**src/rtl/quad_decoder_multi.sv**
```systemverilog
// quad_decoder_multi: NCH-channel quadrature decoder with input sync, glitch filter,
// signed position counter, detent grouping and sticky error. Define QUAD_SATURATE_EN to clamp position.
module quad_decoder_multi #(
  parameter int NCH      = 2,
  parameter int CNT_W    = 16,
  parameter int FILT_LEN = 4,
  parameter int DETENT   = 4
) (
  input  logic                 clk,
  input  logic                 reset,
  input  logic [NCH-1:0]       a,
  input  logic [NCH-1:0]       b,
  input  logic [NCH-1:0]       clr,
  output logic [NCH-1:0]       step_valid,
  output logic [NCH-1:0]       step_dir,
  output logic [NCH-1:0]       detent_valid,
  output logic [NCH-1:0]       detent_dir,
  output logic [NCH*CNT_W-1:0] position,
  output logic [NCH-1:0]       err
);
  localparam int CW = (FILT_LEN > 1) ? $clog2(FILT_LEN) : 1;
  localparam int AW = $clog2(DETENT + 1) + 1;
  localparam logic [CW-1:0]           CNT_MAX = CW'(FILT_LEN - 1);
  localparam logic [CW-1:0]           CNT_ONE = CW'(1);
  localparam logic signed [AW-1:0]    ACC_HI  = AW'(DETENT);
  localparam logic signed [AW-1:0]    ACC_LO  = AW'(-DETENT);
  localparam logic signed [AW-1:0]    ACC_ONE = AW'(1);
  localparam logic signed [CNT_W-1:0] POS_ONE = CNT_W'(1);
`ifdef QUAD_SATURATE_EN
  localparam logic signed [CNT_W-1:0] POS_MAX = {1'b0, {(CNT_W-1){1'b1}}};
  localparam logic signed [CNT_W-1:0] POS_MIN = {1'b1, {(CNT_W-1){1'b0}}};
`endif

  // Position of an AB code along the forward cycle 00->10->11->01.
  function automatic logic [1:0] phase(input logic [1:0] ab);
    unique case (ab)
      2'b00:   phase = 2'd0;
      2'b10:   phase = 2'd1;
      2'b11:   phase = 2'd2;
      default: phase = 2'd3;
    endcase
  endfunction

  (* ASYNC_REG = "TRUE" *) logic [1:0] sync1 [NCH];
  (* ASYNC_REG = "TRUE" *) logic [1:0] sync2 [NCH];
  logic [CW-1:0]           stable_cnt [NCH];
  logic [1:0]              acc_ab     [NCH];
  logic [1:0]              old_ab     [NCH];
  logic [1:0]              new_ab     [NCH];
  logic signed [CNT_W-1:0] pos        [NCH];
  logic signed [AW-1:0]    accum      [NCH];
  logic [NCH-1:0]          primed;
  logic [NCH-1:0]          fire;

  logic [1:0]              delta   [NCH];
  logic signed [CNT_W-1:0] pos_nxt [NCH];
  logic signed [AW-1:0]    acc_nxt [NCH];
  logic [NCH-1:0]          accept, fwd, rev, illegal, det_hit, det_up;

  always_comb begin
    for (int unsigned i = 0; i < NCH; i++) begin
      // An unprimed channel accepts its first stable level even if it equals the reset value.
      accept[i]  = (stable_cnt[i] == CNT_MAX) && (!primed[i] || (sync2[i] != acc_ab[i]));
      delta[i]   = phase(new_ab[i]) - phase(old_ab[i]);
      fwd[i]     = fire[i] && (delta[i] == 2'd1);
      rev[i]     = fire[i] && (delta[i] == 2'd3);
      illegal[i] = fire[i] && (delta[i] == 2'd2);
      pos_nxt[i] = pos[i];
      acc_nxt[i] = accum[i];
      det_hit[i] = 1'b0;
      det_up[i]  = 1'b0;
      if (fwd[i]) begin
`ifdef QUAD_SATURATE_EN
        if (pos[i] != POS_MAX) pos_nxt[i] = pos[i] + POS_ONE;
`else
        pos_nxt[i] = pos[i] + POS_ONE;
`endif
        acc_nxt[i] = accum[i] + ACC_ONE;
      end else if (rev[i]) begin
`ifdef QUAD_SATURATE_EN
        if (pos[i] != POS_MIN) pos_nxt[i] = pos[i] - POS_ONE;
`else
        pos_nxt[i] = pos[i] - POS_ONE;
`endif
        acc_nxt[i] = accum[i] - ACC_ONE;
      end
      if (acc_nxt[i] == ACC_HI) begin
        det_hit[i] = 1'b1;
        det_up[i]  = 1'b1;
        acc_nxt[i] = '0;
      end else if (acc_nxt[i] == ACC_LO) begin
        det_hit[i] = 1'b1;
        acc_nxt[i] = '0;
      end
    end
  end

  always_ff @(posedge clk) begin
    if (reset) begin
      for (int unsigned i = 0; i < NCH; i++) begin
        sync1[i]      <= '0;
        sync2[i]      <= '0;
        stable_cnt[i] <= '0;
        acc_ab[i]     <= '0;
        old_ab[i]     <= '0;
        new_ab[i]     <= '0;
        pos[i]        <= '0;
        accum[i]      <= '0;
      end
      primed       <= '0;
      fire         <= '0;
      step_valid   <= '0;
      step_dir     <= '0;
      detent_valid <= '0;
      detent_dir   <= '0;
      err          <= '0;
    end else begin
      for (int unsigned i = 0; i < NCH; i++) begin
        sync1[i] <= {a[i], b[i]};
        sync2[i] <= sync1[i];
        if (sync1[i] != sync2[i])
          stable_cnt[i] <= '0;
        else if (stable_cnt[i] != CNT_MAX)
          stable_cnt[i] <= stable_cnt[i] + CNT_ONE;
        fire[i] <= accept[i] && primed[i];
        if (accept[i]) begin
          acc_ab[i] <= sync2[i];
          old_ab[i] <= acc_ab[i];
          new_ab[i] <= sync2[i];
          primed[i] <= 1'b1;
        end
        step_valid[i]   <= fwd[i] | rev[i];
        step_dir[i]     <= fwd[i];
        detent_valid[i] <= det_hit[i];
        detent_dir[i]   <= det_up[i];
        pos[i]          <= clr[i] ? '0 : pos_nxt[i];
        accum[i]        <= clr[i] ? '0 : acc_nxt[i];
        err[i]          <= clr[i] ? 1'b0 : (err[i] | illegal[i]);
      end
    end
  end

  always_comb begin
    position = '0;
    for (int unsigned i = 0; i < NCH; i++)
      position[i*CNT_W +: CNT_W] = pos[i];
  end

endmodule

```
**config.mk**
```make
export PLATFORM = ihp-sg13g2
export DESIGN_NAME = quad_decoder_multi
export DESIGN_NICKNAME = d
export VERILOG_FILES = /design/src/rtl/quad_decoder_multi.sv
export SDC_FILE = /design/constraint.sdc
export NUM_CORES = 1
export LEC_CHECK = 0
export BUFFER_PORTS_ARGS = -buffer_cell sg13g2_buf_1
export CELL_PAD_IN_SITES_DETAIL_PLACEMENT = 2
export CELL_PAD_IN_SITES_GLOBAL_PLACEMENT = 2
export CORE_MARGIN = 17
export CORE_UTILIZATION = 43
export CTS_CLUSTER_DIAMETER = 200
export DETAILED_ROUTE_END_ITERATION = 8
export PLACE_DENSITY_LB_ADDON = 0.15
export REMOVE_ABC_BUFFERS = 1
export SKIP_LAST_GASP = 1
export SYNTH_ARGS = -nofsm -noshare
export SYNTH_HDL_FRONTEND = slang
export SYNTH_SLANG_ARGS = --single-unit
```
**constraint.sdc**
```tcl
create_clock -name clk -period 3.65 [get_ports clk]
set_input_delay 0.365 -clock clk [delete_from_list [all_inputs] [get_ports clk]]
set_output_delay 0.365 -clock clk [all_outputs]
set_load 0.01 [all_outputs]
```
==> impl_results.md, run 1 <==
* Fin cells at 627
* Nets at 631
* Endpoints failing hold at 0
* Die Area at 29000 um2
* Metal3 wire len at 5870 um
* Diodes inserted at 0
* Core area at 18000 um2
* Critical Path Max Stage Delay at 0.29 ns
* TritonCTS clock tree: built
* Pwr dens at 187 nW/um2
* Initial DRC Count at 139
* P&R area growth vs syn at 13.9%
* Remaining DRCs at 0
* Clk sinks at 74
* Clock Skews at 0.00375 ns
* Drt total wl at 16200 um
* Postcts setup bufs at 0
* Clock network power share at 0.329
* GP Congestion at 0.478
* Slew Limit Fails at 0
* Max-Cap Viols at 0
* Starting Density at 0.445
* Crit path cell chain: buf_1 > xor2_1 > xor2_1 > nand2_2 > buf_1 > buf_1 > a22oi_1 > and3_1
* R2r worst-path depth at 8
* Wire per inst at 25.8 um
* Clk Latency, worst-skew pair at 0.34 ns
* Die W at 170 um
* Setup TNS Final at 0 ns
* CP delay by family, top: buffers and inverters
* Vias per Instance at 5.89
* Die Height at 170 um
* Status: finished, violations left
* CTS-repair resized insts at 0
* Antenna-violating nets left at 0
* Slew headroom at 0.815
* Switch Pwr at 253 uW
* Pin count of the biggest net entering global routing at 17
* CTS root buf: buf_4
* Unrepaired setup endpoints after global routing: false
* Sw Ratio at 0.149
* Sequential share of power at 0.651
* Seq/Total Area, Yosys at 0.453
* # Taps at 0
* Critical path buffers and inverters at 3
* Routed vias at 3691
* Overflow after GRT at 0
* Comb power frac at 0.020
* Stages on the worst setup path at 8
* # IOs at 50
* Syn Inst Count at 493
* Share of cells above drive strength 1 at 0.0351
* Worst Path Max Fanout at 8
* Fin crit period at 1.70 ns
* CP Launch Type: register
* Pre-antenna DRT Iters at 4
* Failing checks: fanout limit
* Buffers on Ports at 49
* Final Total Pwr at 1700 uW
* Crit-path slowest cell: xor2_1
* Vias in the first global route at 4045
* Detail Route Metal4 WL at 157 um
* Clock-pin slew on the worst setup and hold paths at 0.03 ns
* Reg2Reg Setup Slack at 1.95 ns
* # setup viols final at 0
* Cell Rows at 35
* Filler cells at 1176
* Total track usage at 0.0805
* Lkg Pwr at 0.573 uW
* H-tree depth at 4
* Netlist Area Pre-Place at 8000 um2
* Maximum vdd drop at 5480 uV
* #FFs+latches synth at 74
* Yosys Warn Count at 1
* First-pass GRT wire length at 26900 um
* CTS Buf Count at 17
* Hpwl dp at 12400 um
* Hold Path Class: input pin to register
* Initial antenna violation count at 0
* CTS max path bufs at 2
* DR top layer: Metal4
* Crit. End Element: register
* Avg Synthesized Cell Area at 16.2 um2
* # placed instances at 604
* Final period util at 0.465
* Hold Crit Depth at 2
* Max-fanout violation count at 1
* Critical path data arrival time at 1.92 ns
* Synth unique cells at 34
* Cell mode on critical path: buf_1
* Cts hold-fix bufs at 0
* Max Clk Rate at 590 MHz
* WL Metal2 at 10100 um
* Internal power at 1450 uW
* Least-Margin Pin Slew at 0.465 ns
* CP Data Required Time at 3.87 ns
* Crit Path Class: register to register
==> final timing paths <==
kind,startpoint,end
setup / recovery,acc_ab[0][0]$_SDFFCE_PN0P_,accum[0][3]$_SDFF_PP0_
hold / removal,a[1],sync1[0][3]$_SDFF_PP0_
hold reg to reg,sync1[0][0]$_SDFF_PP0_,sync2[0][0]$_SDFF_PP0_
setup reg to reg,acc_ab[0][0]$_SDFFCE_PN0P_,accum[0][3]$_SDFF_PP0_
==> worst reg2reg max path, stage by stage (launching register included) <==
cell and delay, ns:
dfrbpq_1 0.21, buf_1 0.17, xor2_1 0.18, xor2_1 0.29, nand2_2 0.12, buf_1 0.15
buf_1 0.17, a22oi_1 0.15, and3_1 0.15
==> cells by family (layout without fill, tap and decap cells) <==
| family | after synthesis | in the layout | synth area share |
|---|---|---|---|
| AO/OA/AOI/OAI | 84 | 84 | 0.0998 |
| XOR/XNOR | 32 | 32 | 0.0581 |
| buffers and inverters | 58 | 119 | 0.0654 |
| flip-flops | 74 | 74 | 0.453 |
| multiplexers | 19 | 19 | 0.0433 |
| other | 1 | 74 | 0.000908 |
| AND/OR/NAND/NOR | 225 | 225 | 0.279 |
==> flip-flops by register name (all words and copies together), names as in the netlist <==
register / flops
detent_dir: 2
pos: 32
acc_ab: 2
step_dir: 2
sync1: 4
stable_cnt: 4
step_valid: 2
old_ab: 4
fire: 2
err: 2
primed: 2
accum: 8
sync2: 4
new_ab: 2
detent_valid: 2
==> routing by layer <==
layer   track usage  vias up
Metal1            -     1993
Metal2        0.231     1661
Metal3        0.106       37
Metal4            0        0
Metal5            0        -
==> layout by cell type, fill, tap and decap left out, types with 2 or more instances in the layout <==
cell type / Yosys / layout
or4_1: 7 / 7
nor2_1: 31 / 31
buf_1: 25 / 85
and2_1: 13 / 13
nand3b_1: 2 / 2
and4_1: 4 / 4
o21ai_1: 28 / 28
and3_1: 7 / 7
nand3_1: 18 / 18
a22oi_1: 15 / 15
buf_8: 2 / 16
a21oi_1: 39 / 39
nor2b_1: 22 / 22
mux2_1: 18 / 18
nand4_1: 19 / 19
nor3_1: 21 / 21
inv_1: 11 / 17
nor4_2: 3 / 3
xnor2_1: 16 / 16
or3_1: 24 / 24
xor2_1: 16 / 16
dfrbpq_1: 74 / 74
nor4_1: 17 / 17
nand2b_1: 12 / 12
or2_1: 3 / 3
nand2_1: 21 / 21
tiehi: 1 / 74
==> Yosys cell counts <==
library cell / count / area (um2)
a21oi_1: 39 / 354
nand4_1: 19 / 207
nor2_1: 31 / 225
or4_1: 7 / 102
xor2_1: 16 / 232
nand3b_1: 2 / 25.4
nand3_1: 18 / 163
mux2_2: 1 / 20.0
a221oi_1: 1 / 14.5
buf_2: 16 / 145
nand2b_1: 12 / 109
and4_1: 4 / 58.1
buf_4: 3 / 43.5
tiehi: 1 / 7.26
or2_1: 3 / 27.2
dfrbpq_1: 74 / 3630
and2_1: 13 / 118
and3_1: 7 / 88.9
nor3_1: 21 / 191
or3_1: 24 / 305
buf_16: 1 / 45.4
nor4_1: 17 / 185
inv_1: 11 / 59.9
a22oi_1: 15 / 163
buf_8: 2 / 47.2
buf_1: 25 / 181
o21ai_1: 28 / 254
a21o_1: 1 / 12.7
nand2_2: 1 / 10.9
nand2_1: 21 / 152
nor4_2: 3 / 65.3
nor2b_1: 22 / 200
mux2_1: 18 / 327
xnor2_1: 16 / 232
==> layout make-up <==
| type | count | area (um2) | share of cell area |
|---|---|---|---|
| Clock buffer | 17 | 392 | 0.0430 |
| Clock inverter | 6 | 32.7 | 0.00359 |
| Inverter | 11 | 59.9 | 0.00658 |
| Multi-Input combinational cell | 360 | 3840 | 0.422 |
| Sequential cell | 74 | 3630 | 0.398 |
| Tie cell | 74 | 537 | 0.0590 |
| Timing Repair Buffer | 85 | 617 | 0.0678 |
==> power groups by stage <==
stage	clock network, uW	registers, uW	logic [uW]
CTS	576	1110	34.0
global placement	0	1120	32.3
floorplan	0	1120	21.3
global route	616	1110	40.8
finish	560	1110	34.9
detailed placement	0	1120	33.8
==> metrics by stage <==
step	area (um2)	hold slack, ns	setup WS (ns)	util
after CTS	9100	0.155	1.95	0.507
after global routing	9100	0.134	1.78	0.507
final	9100	0.172	1.95	0.507
after global placement	8680	0.269	2.02	0.483
after detailed placement	8680	0.274	1.96	0.483
after floorplan	8060	0.262	2.19	-
(Power assumes the default switching activity.)
==> inputs of run 2 (changes only) <==
--- a/config.mk
+++ b/config.mk
@@ -9,7 +9,7 @@
 export CELL_PAD_IN_SITES_DETAIL_PLACEMENT = 2
 export CELL_PAD_IN_SITES_GLOBAL_PLACEMENT = 2
 export CORE_MARGIN = 17
-export CORE_UTILIZATION = 43
+export CORE_UTILIZATION = 40
 export CTS_CLUSTER_DIAMETER = 200
 export DETAILED_ROUTE_END_ITERATION = 8
 export PLACE_DENSITY_LB_ADDON = 0.15
==> constraint.sdc (replaced) <==
create_clock -name clk -period 1.7 [get_ports clk]
set_input_delay 0.17 -clock clk [delete_from_list [all_inputs] [get_ports clk]]
set_output_delay 0.17 -clock clk [all_outputs]
set_load 0.01 [all_outputs]
==> run 2 against run 1 <==
Net effect: the flow still finishes with violations (fanout limit); clock power increased to 3.6 times the previous value; clock-buffer cell count unchanged; hold slack got worse by 0.15 ns; global-route usage decreased by 0.38 points; highest routed layer unchanged.
==> impl_results.md, run 2 (synthesis results as in run 1) <==
* Hold Path Class: input pin to register
* Crit path cell chain: xor2_1 > nand3_1 > buf_1 > mux2_1 > or3_1 > a21oi_1
* Initial DRC Count at 161 (+16%)
* R2R Path End: pos[0][28]$_SDFFE_PP0P_
* Largest Register: pos
* # IOs at 50 (unchanged)
* Crit-path slowest cell: nand3_1
* Fin crit period at 1.61 ns (-0.0826 ns)
* Cts hold-fix bufs at 0 (unchanged)
* Largest regs: pos x32, accum x8
* R2r worst-path depth at 6 (-2)
* # Taps at 0 (unchanged)
* Routed vias at 3756 (+1.8%)
* Crit Path Class: register to register
* # setup viols final at 0 (unchanged)
* H-tree depth at 4 (unchanged)
* WHS Endpoint: sync1[0][0]$_SDFF_PP0_
* Starting Density at 0.418 (-0.0271)
* Vias in the first global route at 4119 (+1.8%)
* CP delay by family, top: simple AND/OR/NAND/NOR gates
* CTS root buf: buf_8
* Pwr dens at 469 nW/um2 (+150%)
* Die W at 175 um (+2.9%)
* Unrepaired setup endpoints after global routing: false
* Final period util at 0.949 (+0.484)
* Critical path buffers and inverters at 1 (-2)
* Critical path data arrival time at 1.77 ns (-0.15 ns)
* Core area at 19100 um2 (+6.5%)
* Hold Path Origin: b[0]
* Internal power at 3820 uW (+160%)
* Hold Crit Depth at 2 (unchanged)
* Sw Ratio at 0.149 (about the same)
* Overflow after GRT at 0 (unchanged)
* Final Total Pwr at 4480 uW (+160%)
* Worst Path Max Fanout at 8 (unchanged)
* Comb power frac at 0.017 (-0.003)
* Leading cell types in the layout, fill and taps excluded: 95 x buf_1, 74 x dfrbpq_1, 74 x tiehi
* Total track usage at 0.0767 (-0.00379)
* Wire per inst at 26.3 um (+1.9%)
* Hpwl dp at 12800 um (+3.3%)
* WL Metal2 at 9750 um (-3.8%)
* CTS Buf Count at 17 (unchanged)
* R2R Path Start: new_ab[0][3]$_SDFFCE_PN0P_
* Clk Latency, worst-skew pair at 0.30 ns (-0.04 ns)
* CTS max path bufs at 2 (unchanged)
* Clock Skews at 0.00482 ns (+0.00107 ns)
* Least-Margin Pin Slew at 0.416 ns (-0.0490 ns)
* TritonCTS clock tree: built
* Metal3 wire len at 6840 um (+17%)
* Remaining DRCs at 0 (unchanged)
* Lkg Pwr at 0.631 uW (+10%)
* CP Data Required Time at 1.86 ns (-2.01 ns)
* Endpoints failing hold at 0 (unchanged)
* GP Congestion at 0.464 (-3.0%)
* Max-fanout violation count at 1 (unchanged)
* Sequential share of power at 0.532 (-0.119)
* Max-Cap Viols at 0 (unchanged)
* P&R area growth vs syn at 19.5%
* Reg2Reg Setup Slack at 0.09 ns (-1.87 ns)
* Clk sinks at 74 (unchanged)
* Diodes inserted at 0 (unchanged)
* Critical Path Max Stage Delay at 0.33 ns (+0.04 ns)
* Share of cells above drive strength 1 at 0.0376 (+0.00253)
* Crit. End Element: register
* First-pass GRT wire length at 27300 um (+1.4%)
* CP Launch Type: register
* Buffers on Ports at 49 (unchanged)
* Largest register FFs at 32 (unchanged)
* Antenna-violating nets left at 0 (unchanged)
* Setup TNS Final at 0 ns (unchanged)
* Maximum vdd drop at 11800 uV (+110%)
* Pre-antenna DRT Iters at 4 (unchanged)
* Die Height at 175 um (+2.9%)
* Switch Pwr at 666 uW (+160%)
* Leading cell type in the layout, fill and taps excluded: buf_1
* Max Clk Rate at 620 MHz (+5.1%)
* Vias per Instance at 5.89 (about the same)
* Pin count of the biggest net entering global routing at 17 (unchanged)
* Slew Limit Fails at 0 (unchanged)
* Failing checks: fanout limit
* Detail Route Metal4 WL at 164 um (+4.5%)
* Clock network power share at 0.451 (+0.122)
* Die Area at 30800 um2 (+6.0%)
* Clock-pin slew on the worst setup and hold paths at 0.03 ns (about the same)
* Nets at 642 (+1.7%)
* Status: finished, violations left
* DR top layer: Metal4
* Cell Rows at 36 (+2.9%)
* Drt total wl at 16800 um (+3.7%)
* Initial antenna violation count at 0 (unchanged)
* Slew headroom at 0.834 (+0.0196)
## run 2: worst max path at each step
stage | from | end | slack, ns | depth (start not counted)
floorplan | new_ab[0][2]$_SDFFCE_PN0P_ | pos[0][19]$_SDFFE_PP0P_ | 0.24 | 5
detailed placement | new_ab[0][3]$_SDFFCE_PN0P_ | pos[0][27]$_SDFFE_PP0P_ | 0.12 | 6
CTS | new_ab[0][3]$_SDFFCE_PN0P_ | pos[0][27]$_SDFFE_PP0P_ | 0.1 | 6
finish | new_ab[0][3]$_SDFFCE_PN0P_ | pos[0][28]$_SDFFE_PP0P_ | 0.09 | 6
global placement | new_ab[0][3]$_SDFFCE_PN0P_ | pos[0][24]$_SDFFE_PP0P_ | 0.20 | 6
global route | new_ab[0][3]$_SDFFCE_PN0P_ | pos[0][26]$_SDFFE_PP0P_ | 0.02 | 6
## run 2: layer usage
metal   vias to the layer above  track usage
Metal1                     2010            -
Metal2                     1718        0.208
Metal3                       28        0.111
Metal4                        0            0
Metal5                        -            0
## run 2: stage by stage
step	cell area, um2	setup slack (ns)	hold WS, ns	cells	utilization
2_1_floorplan	8060	0.244	0.223	519	-
3_3_place_gp	8760	0.200	0.272	615	0.458
3_5_place_dp	8760	0.117	0.276	615	0.458
4_1_cts	9540	0.0999	0.00719	638	0.499
5_1_grt	9550	0.0160	0.00716	638	0.499
6_report	9550	0.0867	0.0241	638	0.499
## run 2: worst register-to-register path, stage delays in order (launching register included)
cell and delay, ns:
dfrbpq_1 0.28, xor2_1 0.30, nand3_1 0.33, buf_1 0.19, mux2_1 0.15, or3_1 0.14, a21oi_1 0.09
## run 2: repair_timing
action	in CTS	in global routing
setup endpoints to repair	0	1
setup buffers	0	0
gates resized for setup	0	1
## run 2: power groups by stage
stage | clock, uW | combinational [uW] | sequential [uW]
2_1_floorplan | 0 | 45.8 | 2400
3_3_place_gp | 0 | 71.8 | 2400
3_5_place_dp | 0 | 74.2 | 2400
4_1_cts | 2070 | 74.6 | 2380
5_1_grt | 2140 | 89.6 | 2380
6_report | 2020 | 76.7 | 2380
## run 2: area by class of cell
type / instances / area [um2]
fill: 1235 / 9580
multi-input combinational: 360 / 3850
sequential: 74 / 3630
clock buffer: 17 / 749
timing repair buffer: 96 / 699
tie: 74 / 537
inverter: 11 / 59.9
clock inverter: 6 / 32.7
==> inputs of run 3 (changes only) <==
--- a/config.mk
+++ b/config.mk
@@ -12,7 +12,7 @@
 export CORE_UTILIZATION = 40
 export CTS_CLUSTER_DIAMETER = 200
 export DETAILED_ROUTE_END_ITERATION = 8
-export PLACE_DENSITY_LB_ADDON = 0.15
+export PLACE_DENSITY = 0.94
 export REMOVE_ABC_BUFFERS = 1
 export SKIP_LAST_GASP = 1
 export SYNTH_ARGS = -nofsm -noshare
==> run 3 against run 2 <==
Net effect: the run still ends with fanout limit unresolved; clock skew up 0.0028 ns; setup slack improved by 0.042 ns; via count increased by 5.6%; utilization grew 0.066 points; register-to-register slack gained 0.04 ns; flip-flop and latch count is the same; wire length increased by 7.7%; cell count is 0.31% higher; maximum frequency increased by 2.7%; cell area increased by 0.13%; combinational power is 4.7% higher.
==> impl_results.md, run 3 (synthesis results as in run 1) <==
* P&R area growth vs syn at 19.7%
* WHS Endpoint: sync1[0][3]$_SDFF_PP0_
* Switch Pwr at 668 uW (+0.26%)
* First-pass GRT wire length at 28500 um (+4.6%)
* Leading cell types in the layout, fill and taps excluded: 96 x buf_1, 74 x dfrbpq_1, 74 x tiehi
* Largest Register: pos
* Drt total wl at 18000 um (+7.7%)
* Remaining DRCs at 0 (unchanged)
* GP Congestion at 0.465 (+0.19%)
* Critical path data arrival time at 1.74 ns (-0.03 ns)
* R2r worst-path depth at 6 (unchanged)
* Initial antenna violation count at 0 (unchanged)
* Final period util at 0.924 (-0.0247)
* TritonCTS clock tree: built
* # setup viols final at 0 (unchanged)
* Final Total Pwr at 4490 uW (about the same)
* Maximum vdd drop at 8460 uV (-28%)
* Fin crit period at 1.57 ns (-0.0420 ns)
* Overflow after GRT at 0 (unchanged)
* Clk Latency, worst-skew pair at 0.30 ns (about the same)
* Pin count of the biggest net entering global routing at 17 (unchanged)
* Nets at 644 (+0.31%)
* WL Metal2 at 10600 um (+8.4%)
* Slew headroom at 0.824 (-0.00994)
* Hold Path Class: input pin to register
* Max-fanout violation count at 1 (unchanged)
* Buffers on Ports at 49 (unchanged)
* Antenna-violating nets left at 0 (unchanged)
* Routed vias at 3967 (+5.6%)
* Status: finished, violations left
* Setup TNS Final at 0 ns (unchanged)
* Clock network power share at 0.450 (about the same)
* Vias per Instance at 6.20 (+5.3%)
* CTS-repair resized insts at 0 (unchanged)
* Pre-antenna DRT Iters at 4 (unchanged)
* Comb power frac at 0.018 (about the same)
* Vias in the first global route at 4153 (+0.83%)
* CP Launch Type: register
* Lkg Pwr at 0.631 uW (about the same)
* CP Data Required Time at 1.87 ns (about the same)
* Hpwl dp at 13300 um (+4.0%)
* # Taps at 0 (unchanged)
* Worst Path Max Fanout at 8 (unchanged)
* CTS max path bufs at 2 (unchanged)
* # IOs at 50 (unchanged)
* Metal3 wire len at 6980 um (+2.1%)
* Endpoints failing hold at 0 (unchanged)
* Crit Path Class: register to register
* Unrepaired setup endpoints after global routing: false
* Largest regs: pos x32, accum x8
* Crit. End Element: register
* DR top layer: Metal5
* Pwr dens at 469 nW/um2 (about the same)
* CTS root buf: buf_8
* Share of cells above drive strength 1 at 0.0359 (-0.00168)
* R2R Path Start: new_ab[0][3]$_SDFFCE_PN0P_
* Crit. Startpoint: new_ab[0][3]$_SDFFCE_PN0P_
* Clock-pin slew on the worst setup and hold paths at 0.03 ns (about the same)
* Die Area at 30800 um2 (unchanged)
* Max-Cap Viols at 0 (unchanged)
* Die Height at 175 um (unchanged)
* Leading cell type in the layout, fill and taps excluded: buf_1
* Largest register FFs at 32 (unchanged)
* Internal power at 3820 uW (about the same)
* Starting Density at 0.418 (unchanged)
* Hold Path Origin: a[1]
* Diodes inserted at 0 (unchanged)
* Sw Ratio at 0.149 (+0.000300)
* H-tree depth at 4 (unchanged)
* Clk sinks at 74 (unchanged)
* Core area at 19100 um2 (unchanged)
* Slew Limit Fails at 0 (unchanged)
* Failing checks: fanout limit
* Die W at 175 um (unchanged)
* CTS Buf Count at 17 (unchanged)
* Reg2Reg Setup Slack at 0.13 ns (+0.04 ns)
* Initial DRC Count at 207 (+29%)
* R2R Path End: pos[0][17]$_SDFFE_PP0P_
* Detail Route Metal4 WL at 472 um (+190%)
* Cell Rows at 36 (unchanged)
* Clock Skews at 0.00763 ns (+0.00281 ns)
* Sequential share of power at 0.532 (about the same)
* Least-Margin Pin Slew at 0.441 ns (+0.0249 ns)
* Total track usage at 0.0807 (+0.00393)
* Wire per inst at 28.2 um (+7.3%)
* Hold Crit Depth at 2 (unchanged)
* Max Clk Rate at 636 MHz (+2.7%)
-- run 3: changes by cell type in the layout (fill, tap and decap cells not counted), sizes merged --
| cell | change |
|---|---|
| buf | +1 |
| dlygate4sd3 | +1 |
-- run 3: worst max-delay path: stages, from the launching register on --
cell and delay, ns:
dfrbpq_1 0.29, xor2_1 0.28, nand2_1 0.16, a21o_1 0.25
buf_1 0.19, or3_1 0.18, a21oi_1 0.08
-- run 3: repair_timing --
action | 4_1_cts | 5_1_grt
setup buffers | 0 | 3
endpoints found under the hold margin | 0 | 1
hold buffers | 0 | 1
endpoints found under the setup margin | 0 | 2
-- run 3: power groups by stage --
stage               registers [uW]  logic, uW  clock network [uW]
floorplan                     2400       45.8                   0
global placement              2400       70.0                   0
detailed placement            2410       74.2                   0
CTS                           2380       75.2                2050
global route                  2380       91.5                2130
finish                        2380       80.3                2020
-- run 3: how the worst max path moves through the flow --
stage	end	slack (ns)	depth (start not counted)
after detailed placement	pos[0][24]$_SDFFE_PP0P_	0.19	6
after global placement	pos[0][24]$_SDFFE_PP0P_	0.30	6
after floorplan	pos[0][19]$_SDFFE_PP0P_	0.24	5
after global routing	pos[0][17]$_SDFFE_PP0P_	0.0003	6
after CTS	pos[0][17]$_SDFFE_PP0P_	0.14	6
final	pos[0][17]$_SDFFE_PP0P_	0.13	6
-- run 3: layer usage --
metal | GRT usage | vias to the layer above
Metal5 | 0 | -
Metal4 | 0.000733 | 4
Metal3 | 0.109 | 88
Metal2 | 0.227 | 1853
Metal1 | - | 2022
-- run 3: layout make-up --
class	count	area, um2
fillers	1236	9570
multi-input cells	360	3840
flip-flops and latches	74	3630
clock buffers	17	749
repair buffers	98	722
tie cells	74	537
inverters	11	59.9
clock inverters	6	32.7
-- run 3: metrics by stage --
| step | area (um2) | worst slack [ns] | utilization | hold slack, ns | std cells |
|---|---|---|---|---|---|
| floorplan | 8060 | 0.244 | - | 0.223 | 519 |
| global placement | 8750 | 0.299 | 0.457 | 0.273 | 613 |
| detailed placement | 8750 | 0.189 | 0.457 | 0.283 | 613 |
| CTS | 9530 | 0.144 | 0.498 | 0.00346 | 636 |
| global route | 9570 | 0.000306 | 0.500 | 0.00657 | 640 |
| finish | 9570 | 0.129 | 0.500 | 0.0239 | 640 |
